### config.mk
export PLATFORM = ihp-sg13g2
export DESIGN_NAME = mult_v2_coe_ctrl_flat
export DESIGN_NICKNAME = d
export VERILOG_FILES = /design/src/rtl/mult_v2_coe_ctrl_if.sv /design/src/rtl/mult_v2_coe_ctrl.sv /design/src/flat_wrapper.sv
export SDC_FILE = /design/constraint.sdc
export NUM_CORES = 1
export LEC_CHECK = 0
export BUFFER_PORTS_ARGS = -buffer_cell sg13g2_buf_1
export CAP_MARGIN = 10
export CORE_UTILIZATION = 30
export CTS_BUF_LIST = sg13g2_buf_8
export CTS_CLUSTER_DIAMETER = 100
export DETAILED_ROUTE_END_ITERATION = 10
export GPL_TIMING_DRIVEN = 0
export PLACE_DENSITY_LB_ADDON = 0.25
export SLEW_MARGIN = 5
export SYNTH_ARGS = -nofsm -noshare
export SYNTH_HDL_FRONTEND = slang
export SYNTH_SLANG_ARGS = --single-unit
### constraint.sdc
create_clock -name clk -period 2.8 [get_ports clk]
set_input_delay 0.42 -clock clk [delete_from_list [all_inputs] [get_ports clk]]
set_output_delay 0.42 -clock clk [all_outputs]
set_load 0.05 [all_outputs]
### src/rtl/mult_v2_coe_ctrl_if.sv
// Host-side bus of the mult_v2 coefficient controller: shadow write/read
// port, commit request and status.
interface mult_v2_coe_ctrl_if #(
    parameter int unsigned COE_WIDTH  = 16,
    parameter int unsigned ADDR_WIDTH = 4
);
    logic                  wr_i;
    logic [ADDR_WIDTH-1:0] addr_i;
    logic [COE_WIDTH-1:0]  data_i;
    logic                  commit_i;
    logic                  rd_i;
    logic [COE_WIDTH-1:0]  rdata_o;
    logic                  busy_o;
    logic                  wr_err_o;

    // Host side drives requests, observes status.
    modport master (
        output wr_i, addr_i, data_i, commit_i, rd_i,
        input  rdata_o, busy_o, wr_err_o
    );

    // Controller side.
    modport slave (
        input  wr_i, addr_i, data_i, commit_i, rd_i,
        output rdata_o, busy_o, wr_err_o
    );
endinterface

### src/rtl/mult_v2_coe_ctrl.sv
// Coefficient controller for the mult_v2 3x3 colour matrix. A host-writable
// shadow bank is copied atomically into the active bank, but only while the
// stream is in vertical blanking, so no frame sees a mixed coefficient set.
// Optional shadow readback is built when MULT_COE_CTRL_RDBK_EN is defined.
module mult_v2_coe_ctrl #(
    parameter int unsigned COE_WIDTH  = 16,
    parameter int unsigned COE_COUNT  = 9,
    parameter int unsigned ADDR_WIDTH = 4,
    parameter int unsigned FCNT_WIDTH = 16
) (
    input  logic                           clk,
    input  logic                           rst,
    mult_v2_coe_ctrl_if.slave              hst,
    input  logic                           vs_i,
    output logic [COE_WIDTH*COE_COUNT-1:0] coe_o,
    output logic                           upd_o,
    output logic [FCNT_WIDTH-1:0]          frame_cnt_o
);

    localparam logic [COE_WIDTH-1:0]  CoeOne = COE_WIDTH'(1024);  // Q4.10 1.0
    localparam logic [ADDR_WIDTH:0]   CoeCnt = (ADDR_WIDTH+1)'(COE_COUNT);

    typedef enum logic [1:0] {StIdle, StPend, StApply} state_e;

    // Identity matrix element: diagonal of the row-major 3x3.
    function automatic logic [COE_WIDTH-1:0] ident(input int unsigned k);
        return ((k / 3) == (k % 3)) ? CoeOne : '0;
    endfunction

    state_e                           state_q, state_d;
    logic [COE_WIDTH-1:0]             shadow_q [COE_COUNT];
    logic [COE_WIDTH*COE_COUNT-1:0]   coe_q;
    logic                             upd_q;
    logic                             wr_err_q;
    logic                             vs_q;
    logic [FCNT_WIDTH-1:0]            frame_cnt_q;
    logic                             addr_ok;
    logic                             busy;
    logic                             apply_go;

    assign addr_ok = ({1'b0, hst.addr_i} < CoeCnt);

    // FSM state register.
    always_ff @(posedge clk or negedge rst) begin
        if (!rst) begin
            state_q <= StIdle;
        end else begin
            state_q <= state_d;
        end
    end

    // FSM next state: commit waits in PEND until blanking, APPLY aborts on frame start.
    always_comb begin
        state_d = state_q;
        unique case (state_q)
            StIdle:  if (hst.commit_i) state_d = StPend;
            StPend:  if (!vs_i) state_d = StApply;
            StApply: begin
                if (vs_i) begin
                    state_d = StPend;
                end else begin
                    state_d = hst.commit_i ? StPend : StIdle;
                end
            end
            default: state_d = StIdle;
        endcase
    end

    // FSM outputs.
    always_comb begin
        busy     = (state_q != StIdle);
        apply_go = (state_q == StApply) && !vs_i;
    end

    // Shadow bank; writes accepted in every state. Active bank snapshots the
    // pre-edge shadow, so a write in the APPLY cycle only reaches shadow.
    always_ff @(posedge clk or negedge rst) begin
        if (!rst) begin
            for (int unsigned k = 0; k < COE_COUNT; k++) begin
                shadow_q[k]                          <= ident(k);
                coe_q[k*COE_WIDTH +: COE_WIDTH]      <= ident(k);
            end
        end else begin
            if (hst.wr_i && addr_ok) begin
                shadow_q[hst.addr_i] <= hst.data_i;
            end
            if (apply_go) begin
                for (int unsigned k = 0; k < COE_COUNT; k++) begin
                    coe_q[k*COE_WIDTH +: COE_WIDTH] <= shadow_q[k];
                end
            end
        end
    end

    // Status pulses.
    always_ff @(posedge clk or negedge rst) begin
        if (!rst) begin
            upd_q    <= 1'b0;
            wr_err_q <= 1'b0;
        end else begin
            upd_q    <= apply_go;
            wr_err_q <= hst.wr_i && !addr_ok;
        end
    end

    // Frame counter on vs_i falling edges, wraps naturally.
    always_ff @(posedge clk or negedge rst) begin
        if (!rst) begin
            vs_q        <= 1'b0;
            frame_cnt_q <= '0;
        end else begin
            vs_q <= vs_i;
            if (vs_q && !vs_i) begin
                frame_cnt_q <= frame_cnt_q + FCNT_WIDTH'(1);
            end
        end
    end

`ifdef MULT_COE_CTRL_RDBK_EN
    logic [COE_WIDTH-1:0] rdata_q;

    // Shadow readback register; holds between reads, out-of-range reads 0.
    always_ff @(posedge clk or negedge rst) begin
        if (!rst) begin
            rdata_q <= '0;
        end else if (hst.rd_i) begin
            rdata_q <= addr_ok ? shadow_q[hst.addr_i] : '0;
        end
    end

    assign hst.rdata_o = rdata_q;
`else
    logic unused_rd;
    assign unused_rd   = hst.rd_i;
    assign hst.rdata_o = '0;
`endif

    assign coe_o        = coe_q;
    assign upd_o        = upd_q;
    assign frame_cnt_o  = frame_cnt_q;
    assign hst.busy_o   = busy;
    assign hst.wr_err_o = wr_err_q;

endmodule

### src/flat_wrapper.sv
// flat-port wrapper written by rule: the top's interface ports become plain ports
module mult_v2_coe_ctrl_flat 
#(
    parameter int unsigned COE_WIDTH  = 16,
    parameter int unsigned COE_COUNT  = 9,
    parameter int unsigned ADDR_WIDTH = 4,
    parameter int unsigned FCNT_WIDTH = 16
)
  (clk, rst, vs_i, coe_o, upd_o, frame_cnt_o, hst_wr_i, hst_addr_i, hst_data_i, hst_commit_i, hst_rd_i, hst_rdata_o, hst_busy_o, hst_wr_err_o);
  mult_v2_coe_ctrl_if #(.COE_WIDTH(COE_WIDTH), .ADDR_WIDTH(ADDR_WIDTH)) hst_i ();
  input  logic clk;
  input  logic rst;
  input  logic vs_i;
  output logic [COE_WIDTH*COE_COUNT-1:0] coe_o;
  output logic upd_o;
  output logic [FCNT_WIDTH-1:0] frame_cnt_o;
  input wire logic [$bits(hst_i.wr_i)-1:0] hst_wr_i;
  input wire logic [$bits(hst_i.addr_i)-1:0] hst_addr_i;
  input wire logic [$bits(hst_i.data_i)-1:0] hst_data_i;
  input wire logic [$bits(hst_i.commit_i)-1:0] hst_commit_i;
  input wire logic [$bits(hst_i.rd_i)-1:0] hst_rd_i;
  output wire logic [$bits(hst_i.rdata_o)-1:0] hst_rdata_o;
  output wire logic [$bits(hst_i.busy_o)-1:0] hst_busy_o;
  output wire logic [$bits(hst_i.wr_err_o)-1:0] hst_wr_err_o;
  assign hst_i.wr_i = hst_wr_i;
  assign hst_i.addr_i = hst_addr_i;
  assign hst_i.data_i = hst_data_i;
  assign hst_i.commit_i = hst_commit_i;
  assign hst_i.rd_i = hst_rd_i;
  assign hst_rdata_o = hst_i.rdata_o;
  assign hst_busy_o = hst_i.busy_o;
  assign hst_wr_err_o = hst_i.wr_err_o;
  mult_v2_coe_ctrl #(.COE_WIDTH(COE_WIDTH), .COE_COUNT(COE_COUNT), .ADDR_WIDTH(ADDR_WIDTH), .FCNT_WIDTH(FCNT_WIDTH)) u_core (.clk(clk), .rst(rst), .hst(hst_i), .vs_i(vs_i), .coe_o(coe_o), .upd_o(upd_o), .frame_cnt_o(frame_cnt_o));
endmodule
### ihp-sg13g2_excerpts/config.mk
# From ihp-sg13g2/config.mk (excerpt)
# The design's config.mk overrides what is set with ?=.
export DONT_USE_CELLS += \
sg13g2_lgcp_1 \
sg13g2_sighold \
sg13g2_slgcp_1 \
sg13g2_dfrbp_2
export CORE_MARGIN ?= 17.5
export PLACE_DENSITY ?= 0.65
export MIN_ROUTING_LAYER    ?= Metal2
export MAX_ROUTING_LAYER    ?= Metal5
### ihp-sg13g2_excerpts/tech.lef
# From ihp-sg13g2/lef/sg13g2_tech.lef (excerpt)
LAYER Metal1
  TYPE ROUTING ;
  DIRECTION HORIZONTAL ;
  PITCH 0.42 ;
  WIDTH 0.16 ;
END Metal1
LAYER Metal2
  TYPE ROUTING ;
  DIRECTION VERTICAL ;
  PITCH 0.48 ;
  WIDTH 0.20 ;
END Metal2
LAYER Metal3
  TYPE ROUTING ;
  DIRECTION HORIZONTAL ;
  PITCH 0.42 ;
  WIDTH 0.20 ;
END Metal3
LAYER Metal4
  TYPE ROUTING ;
  DIRECTION VERTICAL ;
  PITCH 0.48 ;
  WIDTH 0.20 ;
END Metal4
LAYER Metal5
  TYPE ROUTING ;
  DIRECTION HORIZONTAL ;
  PITCH 0.42 ;
  WIDTH 0.20 ;
END Metal5
# From ihp-sg13g2/lef/sg13g2_stdcell.lef (excerpt)
SITE CoreSite
  CLASS CORE ;
  SIZE 0.48 BY 3.78 ;
END CoreSite
### ihp-sg13g2_excerpts/setRC.tcl
# From ihp-sg13g2/setRC.tcl (excerpt)
# kohm/um and pF/um, for estimates until the routed wires are extracted.
set_layer_rc -layer Metal2 -resistance 2.53519E-03 -capacitance 1.69121E-04
set_layer_rc -layer Metal3 -resistance 1.54329E-03 -capacitance 1.82832E-04
set_layer_rc -layer Metal4 -resistance 6.31424E-04 -capacitance 1.66454E-04
set_layer_rc -layer Metal5 -resistance 6.84051E-04 -capacitance 8.57431E-05
set_wire_rc -signal -resistance 2.07259E-03 -capacitance 1.73072E-04
set_wire_rc -clock -resistance 2.48603E-03 -capacitance 1.44812E-04
### ihp-sg13g2_excerpts/cells.lib
/* Excerpt of the cell library that the flow read, with its values unchanged. It holds, for a
   selection of cell families, the type with the most instances after synthesis (run 1). Some cells
   of the worst setup path after layout (run 1) are included. Delay tables are given for some arcs
   of that path. Of an arc's conditions, only those that set its delay on the path are kept. Other
   cells, attributes and tables are omitted. */
/* ihp-sg13g2/lib/sg13g2_stdcell_typ_1p20V_25C.lib */
library (sg13g2_stdcell_typ_1p20V_25C) {
  delay_model : table_lookup;
  capacitive_load_unit (1,pf);
  leakage_power_unit : "1pW";
  time_unit : "1ns";
  voltage_unit : "1V";
  nom_temperature : 25;
  nom_voltage : 1.2;
  operating_conditions (sg13g2_stdcell_typ_1p20V_25C) {
    process : 1;
    temperature : 25;
    voltage : 1.2;
  }
  lu_table_template (TIMING_DELAY_7x7ds1) {
    variable_1 : input_net_transition;
    variable_2 : total_output_net_capacitance;
  }
  cell (sg13g2_buf_1) {
    area : 7.2576;
    cell_leakage_power : 110.317;
    pin (X) {
      direction : "output";
      function : "A";
    }
    pin (A) {
      direction : "input";
      capacitance : 0.00226339;
    }
  }
  cell (sg13g2_buf_2) {
    area : 9.072;
    pin (X) {
      direction : "output";
      function : "A";
      timing () {
        related_pin : "A";
        timing_sense : positive_unate;
        timing_type : combinational;
        cell_rise (TIMING_DELAY_7x7ds1) {
          index_1 ("0.0186, 0.0966, 0.174, 0.3294, 0.6408, 1.263, 2.5074");
          index_2 ("0.001, 0.0468, 0.078, 0.1296, 0.216, 0.36, 0.6");
          values ( \
            "0.0560683, 0.126202, 0.169967, 0.241918, 0.362315, 0.562233, 0.895548", \
            "0.0935084, 0.164723, 0.20844, 0.280341, 0.400506, 0.601202, 0.934418", \
            "0.117733, 0.190429, 0.234213, 0.306203, 0.42641, 0.626761, 0.960431", \
            "0.152792, 0.229717, 0.272788, 0.344359, 0.46425, 0.664215, 0.997503", \
            "0.200937, 0.287749, 0.330368, 0.401223, 0.520785, 0.719891, 1.05289", \
            "0.26609, 0.368462, 0.411913, 0.48229, 0.601108, 0.800279, 1.13212", \
            "0.354724, 0.48041, 0.528316, 0.600564, 0.719995, 0.917843, 1.24889" \
          );
        }
      }
    }
    pin (A) {
      direction : "input";
      capacitance : 0.00261926;
    }
  }
  cell (sg13g2_dfrbpq_1) {
    area : 48.9888;
    cell_leakage_power : 510.516;
    pin (Q) {
      direction : "output";
      function : "IQ";
    }
    pin (CLK) {
      direction : "input";
      capacitance : 0.00276968;
    }
    pin (D) {
      direction : "input";
      capacitance : 0.00141962;
    }
    pin (RESET_B) {
      direction : "input";
      capacitance : 0.00508666;
    }
    ff (IQ,IQN) {
      clear : "RESET_B'";
      clocked_on : "CLK";
      next_state : "D";
    }
  }
  cell (sg13g2_mux2_1) {
    area : 18.144;
    cell_leakage_power : 246.339;
    pin (X) {
      direction : "output";
      function : "(!S*A0)+(S*A1)";
      timing () {
        related_pin : "S";
        timing_sense : negative_unate;
        timing_type : combinational;
        when : "(A0 * !A1)";
        cell_fall (TIMING_DELAY_7x7ds1) {
          index_1 ("0.0186, 0.0966, 0.174, 0.3294, 0.6408, 1.263, 2.5074");
          index_2 ("0.001, 0.0234, 0.039, 0.0648, 0.108, 0.18, 0.3");
          values ( \
            "0.138607, 0.204684, 0.240811, 0.299048, 0.395457, 0.555442, 0.821987", \
            "0.171992, 0.237997, 0.274246, 0.332492, 0.428918, 0.58914, 0.855724", \
            "0.193266, 0.259153, 0.295551, 0.353757, 0.450214, 0.610351, 0.876965", \
            "0.223782, 0.289763, 0.326061, 0.384371, 0.480781, 0.640974, 0.90745", \
            "0.268417, 0.334422, 0.370815, 0.429111, 0.525507, 0.685743, 0.952196", \
            "0.330238, 0.396961, 0.433315, 0.491585, 0.588106, 0.748273, 1.01484", \
            "0.412935, 0.481315, 0.517845, 0.576458, 0.672935, 0.833431, 1.0999" \
          );
        }
      }
    }
    pin (A0) {
      direction : "input";
      capacitance : 0.00278055;
    }
    pin (A1) {
      direction : "input";
      capacitance : 0.00288461;
    }
    pin (S) {
      direction : "input";
      capacitance : 0.00505031;
    }
  }
  cell (sg13g2_nand2_1) {
    area : 7.2576;
    cell_leakage_power : 81.2456;
    pin (Y) {
      direction : "output";
      function : "!(A*B)";
    }
    pin (A) {
      direction : "input";
      capacitance : 0.00288593;
    }
    pin (B) {
      direction : "input";
      capacitance : 0.00297812;
    }
  }
  cell (sg13g2_xnor2_1) {
    area : 14.5152;
    cell_leakage_power : 194.767;
    pin (Y) {
      direction : "output";
      function : "!(A^B)";
    }
    pin (A) {
      direction : "input";
      capacitance : 0.00562179;
    }
    pin (B) {
      direction : "input";
      capacitance : 0.00508831;
    }
  }
}
The excerpt's cells in the synthesized netlist (run 1) --
Cells by type:
- dfrbpq_1 | number 309, area of all instances 15137.5 sq um
- mux2_1 | number 283, area of all instances 5134.8 sq um
- buf_1 | number 32, area of all instances 232.2 sq um
- nand2_1 | number 13, area of all instances 94.3 sq um
- xnor2_1 | number 11, area of all instances 159.7 sq um
- buf_2 | number 3, area of all instances 27.2 sq um
- types not in the excerpt (19) | number 90, area of all instances 1284.6 sq um
- total | number 741, area of all instances 22070.4 sq um

Worst setup path after layout (run 1), arc by arc --
Loads are pin plus wire capacitance. Wire resistance can move a delay away from a plain table lookup.
Launch: path type reg-to-reg, launch clock arrival 0.2972 ns
Arcs:
- dfrbpq_1 | arc CLK to Q, transitions rise to rise, input wire delay 0.0000 ns, input slew 0.0332 ns, load capacitance 0.0102 pF, cell delay 0.1900 ns, output arrival 0.4873 ns
- inv_1 | arc A to Y, transitions rise to fall, input wire delay 0.0001 ns, input slew 0.0507 ns, load capacitance 0.0122 pF, cell delay 0.0594 ns, output arrival 0.5468 ns
- nor3_1 | arc A to Y, transitions fall to rise, input wire delay 0.0002 ns, input slew 0.0487 ns, load capacitance 0.0173 pF, cell delay 0.2320 ns, output arrival 0.7789 ns
- buf_2 | arc A to X, transitions rise to rise, input wire delay 0.0004 ns, input slew 0.2478 ns, load capacitance 0.0308 pF, cell delay 0.1827 ns, output arrival 0.9620 ns
- buf_8 | arc A to X, transitions rise to rise, input wire delay 0.0006 ns, input slew 0.0771 ns, load capacitance 0.0350 pF, cell delay 0.0973 ns, output arrival 1.0598 ns
- buf_1 | arc A to X, transitions rise to rise, input wire delay 0.0002 ns, input slew 0.0323 ns, load capacitance 0.0914 pF, cell delay 0.3084 ns, output arrival 1.3685 ns
- buf_8 | arc A to X, transitions rise to rise, input wire delay 0.0006 ns, input slew 0.3748 ns, load capacitance 0.0235 pF, cell delay 0.1708 ns, output arrival 1.5398 ns
- buf_1 | arc A to X, transitions rise to rise, input wire delay 0.0006 ns, input slew 0.0409 ns, load capacitance 0.0898 pF, cell delay 0.3074 ns, output arrival 1.8478 ns
- mux2_1 | arc S to X, transitions rise to fall, input wire delay 0.0055 ns, input slew 0.3686 ns, load capacitance 0.0030 pF, cell delay 0.2353 ns, output arrival 2.0886 ns
At the end point: data arrival time 2.0886 ns, required time 2.9851 ns, slack 0.8965 ns

==> impl_metrics.ini, run 1 <==
[run_status]
run_status = finished, final reports clean

[routing]
via_per_inst = 6.12
drt-wirelength-per-cell_um = 44.9
starting_drc_count_in_detailed_routing = 160
drt-metal2-wl_mm = 24.2
routed_wl_mm = 48.1
dr_wl_metal4_um = 470
final_antenna_net_count = 0
drt_pass1_iterations = 4
uppermost_layer_routed = Metal4
route.detailed.drc = 0
wl_metal3_mm = 23.5
detailroute.via_count = 6565

[yosys]
yosys-top-cells-count = 309 x sg13g2_dfrbpq_1, 283 x sg13g2_mux2_1, 32 x sg13g2_buf_1
seq_cells_post_synth = 309
netlist_area_um2 = 22100
synth_sequential_area_ratio_pct = 68.6
synthDominantAreaCellType = sg13g2_dfrbpq_1
synth_top_area_share_pct = 68.6
ys_warn_count = 1
syn_area_per_cell_um2 = 29.8
postSynthCellCount = 741
synthFlopType = sg13g2_dfrbpq_1
yosys-top-cells-area = sg13g2_dfrbpq_1 69%, sg13g2_mux2_1 23%, sg13g2_buf_8 2.6%
dominant_cell_by_count_in_the_synthesized_netlist = sg13g2_dfrbpq_1
post_synth_num_cell_types = 25

[timing]
timing.slew.headroom_pct = 83.6
clock_skew_ns = 0.00684
final_hold_viol_count = 0
final_period_minus_worst_setup_slack_ns = 1.90
number_of_max_fanout_violations_in_the_final_report = 0
final-setup-viol-count = 0
holdWs_ns = 0.279
tightest_slew_ns = 0.411
max_slew_violations = 0
layout_worst_path_cycle_share_pct = 68.0
timing.fmax_mhz = 525
grt_setup_unrepaired = no
final_ws_setup_ns = 0.897

[global_routing]
grt_use_total_pct = 6.77
antenna_found_initial = 3
globalRouteOverflowTotal = 0
pin_count_of_the_biggest_net_entering_global_routing = 9
grt_pass1_vias = 7600
grt_first_pass_wirelength_mm = 68.2

[clock_tree]
cts_buffer_depth = 3
tritoncts = done
post_cts.resized_instances = 0
clkTransAtPathRegs_ns = 0.03
hold_buffers = 0
clock_sinks = 309
root_buffer = sg13g2_buf_8
post_cts.repair.setup_buffers = 0
worst_skew_pair.late_latency_ns = 0.30
h-tree-depth = 3
cts_made_buffers = 48

[job]
cap_violations = 0

[worst_setup_path]
timing.critical_path.fanout_max = 8
end_kind = flip-flop
worst-endpoint-arrival_ns = 2.09
cp-start-kind = flip-flop
worstSetupPathType = reg2reg
r2r_slack_ns = 0.90
required_ns = 2.99

[floorplan]
tap-cell-count = 0
row_count = 71
initial_core_util_pct = 30.4
die-area_um2 = 93800
die_w_um = 306
placeableCoreArea_um2 = 72700
die_y_um = 306
num_io_pins = 205

[power_and_ir_drop]
worst_ir_drop_vdd_mv = 4.82
fin_total_pwr_uw = 14200
power_density_nw_per_um2 = 560
leakage_uw = 3.14

[place]
placed_instances = 1022
hpwlAfterDp_mm = 36.6
place_worst_setup_slack_ns = 0.560
post_dp_cell_area_um2 = 24100
portBuffers = 171
gp_routability_congestion = 0.502

[finish]
final_cell_area_um2 = 25300
flow.area_growth_from_synthesis_pct = 14.6
layout.nets = 1098
final-instance-count-excl-fill = 1072
n_antenna_cell = 0
drive_gt1_share_pct = 8.96

[worst_hold_path]
hold_path_class = in2reg
## layer usage
metal   global-route usage (%)  vias up
Metal1                       -     3484
Metal2                    15.3     3056
Metal3                    12.0       25
Metal4                       0        0
Metal5                       0        -
## area by class of cell
type	instances	area (µm²)
fill	4404	47400
sequential	309	15100
multi-input combinational	353	5910
timing repair buffer	266	1930
clock buffer	50	1180
buffer	69	971
tie	16	116
inverter	9	49.0
## kinds of logic after synthesis
logic type / Yosys count / synth area share, %
and+or+nand+nor: 47 / 2.15
other: 1 / 0.0329
xor gates and xnor gates: 16 / 1.05
DFF: 309 / 68.6
muxes: 283 / 23.3
buffers and inverters: 78 / 4.62
AOI/OAI and AO/OA: 7 / 0.288
## where the power goes
part	total (µW)	internal (µW)	switching [µW]
sequential	8420	7900	513
clock	2440	1320	1120
combinational	3300	1060	2240
## state kept, by name, summed over array words and instances (netlist names)
register	count
u_core.shadow_q	144
u_core.upd_o	1
u_core.vs_q	1
u_core.hst.wr_err_o	1
u_core.coe_o	144
u_core.state_q	2
u_core.frame_cnt_o	16
## cell usage in the layout (no fill, tap or decap), types with 8 or more instances in the layout
cell	count
sg13g2_tielo	16
sg13g2_dfrbpq_1	309
sg13g2_buf_4	10
sg13g2_buf_8	74
sg13g2_mux2_1	283
sg13g2_xnor2_1	11
sg13g2_inv_1	9
sg13g2_nand2_1	13
sg13g2_nand3_1	8
sg13g2_buf_1	298
## worst max-delay path: stages (launching register included)
cell	delay (ns)
sg13g2_dfrbpq_1	0.19
sg13g2_inv_1	0.06
sg13g2_nor3_1	0.23
sg13g2_buf_2	0.18
sg13g2_buf_8	0.10
sg13g2_buf_1	0.31
sg13g2_buf_8	0.17
sg13g2_buf_1	0.31
sg13g2_mux2_1	0.24
## worst paths after layout
kind,startpoint,endpoint,cells past startpoint
min in group asynchronous,rst,u_core.shadow_q[25],3
max in group asynchronous,rst,u_core.coe_o[118],6
setup reg to reg,u_core.state_q[1],u_core.coe_o[15],8
setup / recovery,u_core.state_q[1],u_core.coe_o[15],8
hold / removal,vs_i,u_core.vs_q,1
hold reg to reg,u_core.frame_cnt_o[15],u_core.frame_cnt_o[15],1
## metrics by stage
| step | TNS [ns] | utilization [%] |
|---|---|---|
| finish | 0 | 34.8 |
| CTS | 0 | 34.8 |
| floorplan | 0 | - |
| detailed placement | 0 | 33.2 |
| global route | 0 | 34.8 |
| global placement | -1638.25 | 32.2 |
(Power assumes the default switching activity.)
==> run 2, diff against run 1 <==
ABC_AREA = 1   (was default)
clock period = 1.8 ns   (was 2.8 ns; I/O delays follow)
==> run 2 against run 1 <==
Against the previous run:
- worst setup slack lost 0.73 ns
- clock power grew 54%
- sequential cell count is the same
- sequential power grew 52%
- via count grew 18%
- routed wire length grew 8.2%
- combinational power grew 48%
- count of clock-buffer cells in the layout shrank 1
- utilization grew 0.42 points
- register-to-register slack lost 0.73 ns
==> impl_metrics.ini, run 2 <==
[place]
gp_routability_congestion = 0.525
hpwlAfterDp_mm = 38.5
place_worst_setup_slack_ns = -0.322
post_dp_cell_area_um2 = 23700
portBuffers = 187

[timing]
tightest_slew_ns = 0.542
layout_worst_path_cycle_share_pct = 90.5
grt_setup_unrepaired = no
timing.slew.headroom_pct = 78.4
max_slew_violations = 0
final-setup-viol-count = 0
final_hold_viol_count = 0
clock_skew_ns = 0.0121
timing.fmax_mhz = 614
final_ws_setup_ns = 0.170
final_period_minus_worst_setup_slack_ns = 1.63
number_of_max_fanout_violations_in_the_final_report = 0

[floorplan]
die-area_um2 = 91400
tap-cell-count = 0
placeableCoreArea_um2 = 70600
die_w_um = 302
initial_core_util_pct = 30.3
row_count = 70
num_io_pins = 205
die_y_um = 302

[worst_setup_path]
required_ns = 1.98
worst_path_most_repeated_cell = sg13g2_buf_1
cp-start-kind = flip-flop
critPathSlowestCell = sg13g2_buf_1
worstSetupPathType = reg2reg
critical-path-top-delay-family = buffers and inverters
timing.critical_path.fanout_max = 8
worst-endpoint-arrival_ns = 1.81
crit_path_max_incr_delay_ns = 0.22
critPathBufInv = 6
path_cells = inv_1, nor3_1, buf_2, buf_1, buf_1, buf_1, buf_2, mux2_1
end_kind = flip-flop

[clock_tree]
cts_made_buffers = 48
cts_buffer_depth = 3
h-tree-depth = 3
worst_skew_pair.late_latency_ns = 0.30
clkTransAtPathRegs_ns = 0.03
clock_sinks = 309
tritoncts = done
hold_buffers = 0
root_buffer = sg13g2_buf_8

[power_and_ir_drop]
leakage_uw = 3.00
worst_ir_drop_vdd_mv = 9.63
power_density_nw_per_um2 = 863

[global_routing]
grt_pass1_vias = 8546
grt_use_total_pct = 7.41
gr-usage-metal4_pct = 0.0514
gr-max-usage-layer = Metal2
metal2_track_usage_gr_pct = 17.1
metal3_usage_pct = 12.8
pin_count_of_the_biggest_net_entering_global_routing = 9
globalRouteOverflowTotal = 0
antenna_found_initial = 0
grt_first_pass_wirelength_mm = 73.3

[yosys]
yosys-top-cells-area = sg13g2_dfrbpq_1 71%, sg13g2_mux2_1 12%, sg13g2_o21ai_1 4.4%
synth_xor_xnor_area_share_pct = 0.677
dominant_cell_by_count_in_the_synthesized_netlist = sg13g2_dfrbpq_1
post_synth_num_cell_types = 19
netlist_area_um2 = 21400
syn_area_per_cell_um2 = 23.3
synth.area.mux_share_pct = 11.6
synthesized_area_fraction_occupied_by_ao_oa_aoi_and_oai_cells_pct = 6.69
synth_sequential_area_ratio_pct = 70.6
ys_warn_count = 1
synthDominantAreaCellType = sg13g2_dfrbpq_1
synth_top_area_share_pct = 70.6
synthSimpleGateAreaFrac_pct = 7.12
main_combinational_cell_family_by_area_after_synthesis = multiplexers
seq_cells_post_synth = 309
yosys-top-cells-count = 309 x sg13g2_dfrbpq_1, 137 x sg13g2_mux2_1, 116 x sg13g2_nand2_1
synthFlopType = sg13g2_dfrbpq_1
postSynthCellCount = 919

[routing]
routed_wl_mm = 52.1
via_per_inst = 6.04
starting_drc_count_in_detailed_routing = 291
route.detailed.drc = 0
detailroute.via_count = 7745
final_antenna_net_count = 0
drt-wirelength-per-cell_um = 40.6
drt_pass1_iterations = 4

[finish]
final_cell_area_um2 = 24900
layout.nets = 1307
drive_gt1_share_pct = 4.84
multiInputGateArea_um2 = 5590
layout.filler_cells = 4384
most-common-layout-cells = 355 x sg13g2_buf_1, 309 x sg13g2_dfrbpq_1, 137 x sg13g2_mux2_1
final_common_cell = sg13g2_buf_1
n_antenna_cell = 0
final_util_pct = 35.2
sequential_cell_area_um2 = 15100
flow.area_growth_from_synthesis_pct = 16.1

[run_status]
run_status = finished, final reports clean

[worst_hold_path]
hold_path_class = in2reg

[job]
cap_violations = 0
[run 2: cell types whose count changed after synthesis, sizes merged, moves of 4 or more]
cell	previous run	this run
inv	9	39
nand2b	0	4
nor2b	1	5
nor2	3	57
mux2	283	137
a21oi	1	53
nand2	15	116
nand3	8	4
o21ai	6	105
[run 2: logic make-up (layout without fill, tap and decap cells)]
family,count (synthesis),in the layout
xor gates and xnor gates,10,10
other,1,16
and+or+nand+nor,199,199
DFF,309,309
AOI/OAI and AO/OA,158,158
muxes,137,137
buffers and inverters,105,453
[run 2: layer usage]
metal / up-vias / wire length [µm]
Metal1: 4055 / -
Metal2: 3654 / 26600
Metal3: 36 / 25200
Metal4: 0 / 246
Metal5: - / 0
[run 2: path summary, 6_finish.rpt]
check,start,to,slack [ns],depth (start not counted)
worst max-delay path,u_core.state_q[1],u_core.coe_o[88],0.17,8
worst max register to register,u_core.state_q[1],u_core.coe_o[88],0.17,8
worst min register to register,u_core.frame_cnt_o[15],u_core.frame_cnt_o[15],0.28,1
worst min-delay path,vs_i,u_core.vs_q,0.15,1
min in group asynchronous,rst,u_core.shadow_q[87],0.62,3
max in group asynchronous,rst,u_core.coe_o[12],0.51,5
[run 2: layout make-up]
type / instances / area share [%]
Inverter: 39 / 0.853
Tie cell: 16 / 0.467
Multi-Input combinational cell: 504 / 22.5
Sequential cell: 309 / 60.9
Clock buffer: 49 / 4.65
Buffer: 66 / 1.94
Clock inverter: 2 / 0.0511
Timing Repair Buffer: 297 / 8.71
[run 2: metrics by stage]
stage          hold slack (ns)  std cells  total power (µW)   TNS, ns
3_3_place_gp             0.259       1121             18100  -1901.49
3_5_place_dp             0.276       1231             17900    -11.54
6_report                 0.150       1282             21500         0
2_1_floorplan            0.247        934             16300         0
4_1_cts                  0.113       1282             21600         0
5_1_grt                  0.113       1282             22300         0
[run 2: report_power, final]
group,switching (µW),internal (µW)
Combinational,3510,1380
Sequential,724,12100
Clock,1740,2010
[run 2: repair_timing]
item | 4_1_cts | 5_1_grt
endpoints found under the hold margin | 0 | 0
endpoints found under the setup margin | 48 | 45
gates resized for setup | 2 | 6
pin swaps | 0 | 0
setup buffers | 0 | 0
==> run 3, diff against run 2 <==
REMOVE_ABC_BUFFERS = 1   (was default)
==> run 3 against run 2 <==
Against the previous run:
- count of clock-buffer cells in the layout up 1
- power down 0.20%
- global-route usage down 0.68 points
- sequential power about the same
- clock skew down 0.0038 ns
- routed wire length down 10%
- critical path type unchanged
- largest cell class unchanged
- largest power group unchanged
==> impl_metrics.ini, run 3 (synthesis gave the netlist of run 2 again) <==
[timing]
final_hold_viol_count = 0
final_period_minus_worst_setup_slack_ns = 1.62
final-setup-viol-count = 0
number_of_max_fanout_violations_in_the_final_report = 0
summed_negative_setup_slack_over_all_endpoints_ns = 0
grt_setup_unrepaired = no
layout_worst_path_cycle_share_pct = 90.0
clock_skew_ns = 0.00825
tightest_slew_ns = 0.374
timing.slew.headroom_pct = 85.1
max_slew_violations = 0
timing.fmax_mhz = 617

[finish]
layout.nets = 1273
multiInputGateArea_um2 = 5590
final_util_pct = 34.9
n_antenna_cell = 0
sequential_cell_area_um2 = 15100
drive_gt1_share_pct = 4.96
layout.filler_cells = 4412
most-common-layout-cells = 322 x sg13g2_buf_1, 309 x sg13g2_dfrbpq_1, 137 x sg13g2_mux2_1
flow.area_growth_from_synthesis_pct = 15.0
final_common_cell = sg13g2_buf_1

[routing]
routed_wl_mm = 46.8
detailroute.via_count = 7667
drt-wirelength-per-cell_um = 37.4
final_antenna_net_count = 0
starting_drc_count_in_detailed_routing = 274
via_per_inst = 6.14
drt_pass1_iterations = 4
route.detailed.drc = 0

[power_and_ir_drop]
leakage_uw = 3.01
worst_ir_drop_vdd_mv = 9.28
power_density_nw_per_um2 = 869

[worst_setup_path]
crit-reg2reg-capture = u_core.coe_o[47]
timing.critical_path.fanout_max = 8
end_kind = flip-flop
r2r-start = u_core.state_q[1]
worstSetupPathType = reg2reg
r2r_slack_ns = 0.18
worst-endpoint-arrival_ns = 1.80
cp-startpoint = u_core.state_q[1]
worstRegToRegCells = 8
cp-start-kind = flip-flop
required_ns = 1.98

[run_status]
run_status = finished, final reports clean

[floorplan]
row_count = 70
placeableCoreArea_um2 = 70600
die_w_um = 302
tap-cell-count = 0
num_io_pins = 205
die_y_um = 302
initial_core_util_pct = 30.3
die-area_um2 = 91400

[worst_hold_path]
hold_path_class = in2reg
holdCritStartpoint = vs_i
hold_depth = 1
min_delay_worst_endpoint = u_core.vs_q

[job]
cap_violations = 0

[clock_tree]
worst_skew_pair.late_latency_ns = 0.30
cts_made_buffers = 49
cts_buffer_depth = 3
h-tree-depth = 3
root_buffer = sg13g2_buf_8
clkTransAtPathRegs_ns = 0.03
clock_sinks = 309
tritoncts = done

[global_routing]
globalRouteOverflowTotal = 0
grt_pass1_vias = 8319
antenna_found_initial = 1
grt_use_total_pct = 6.73
pin_count_of_the_biggest_net_entering_global_routing = 9
grt_first_pass_wirelength_mm = 67.7

[place]
gp_routability_congestion = 0.505
hpwlAfterDp_mm = 35.3
portBuffers = 187
[run 3: changes by cell type in the layout (fill, tap and decap cells not counted), sizes merged]
| cell | delta |
|---|---|
| buf | -34 |
| inv | +1 |
[run 3: worst max path at each step]
stage | end | slack (ns) | depth (start not counted)
floorplan | u_core.upd_o | -6.18 | 1
global placement | u_core.upd_o | -10.69 | 2
detailed placement | u_core.coe_o[119] | -0.34 | 8
CTS | u_core.coe_o[47] | 0.09 | 8
global route | u_core.coe_o[22] | 0.02 | 8
finish | u_core.coe_o[47] | 0.18 | 8
[run 3: final cells by class]
cell class,instances,share of cell area [%]
multi-input combinational,504,22.7
clock inverter,3,0.0957
sequential,309,61.4
inverter,39,0.861
clock buffer,50,4.78
timing repair buffer,328,9.70
tie,16,0.471
[run 3: power breakdown]
group	switching [µW]	total (µW)	internal [µW]
sequential	737	12800	12100
combinational	3380	4750	1360
clock	1770	3840	2060
total	5890	21400	15500
[run 3: what timing repair did]
item / 4_1_cts / 5_1_grt
setup endpoints to repair: 27 / 6
pin swaps: 0 / 0
hold buffers: 0 / 0
resized for setup: 3 / 2
setup buffers: 0 / 3
[run 3: per-stage QoR]
stage / instances / hold WS (ns) / total power (µW) / setup WS (ns) / area (µm²)
after global routing: 1249 / 0.0841 / 22300 / 0.0221 / 24700
final: 1249 / 0.134 / 21400 / 0.179 / 24700
after floorplan: 868 / 0.247 / 16700 / -6.18 / 21100
after global placement: 1055 / 0.259 / 18600 / -10.69 / 22400
after CTS: 1246 / 0.0985 / 21600 / 0.0864 / 24600
after detailed placement: 1193 / 0.263 / 17800 / -0.341 / 23400
[run 3: metal layers]
| metal | track usage (%) | wire length, µm | vias up |
|---|---|---|---|
| Metal1 | - | - | 3975 |
| Metal2 | 15.7 | 24400 | 3667 |
| Metal3 | 11.6 | 22300 | 23 |
| Metal4 | 0 | 60 | 2 |
| Metal5 | 0 | 11 | - |
[run 3: critical path: stages (launching register included)]
cell and delay [ns]:
sg13g2_dfrbpq_1 0.19, sg13g2_inv_1 0.06, sg13g2_nor3_1 0.09, sg13g2_buf_2 0.18, sg13g2_buf_1 0.17, sg13g2_buf_2 0.18, sg13g2_buf_1 0.21, sg13g2_buf_1 0.23
sg13g2_mux2_1 0.20
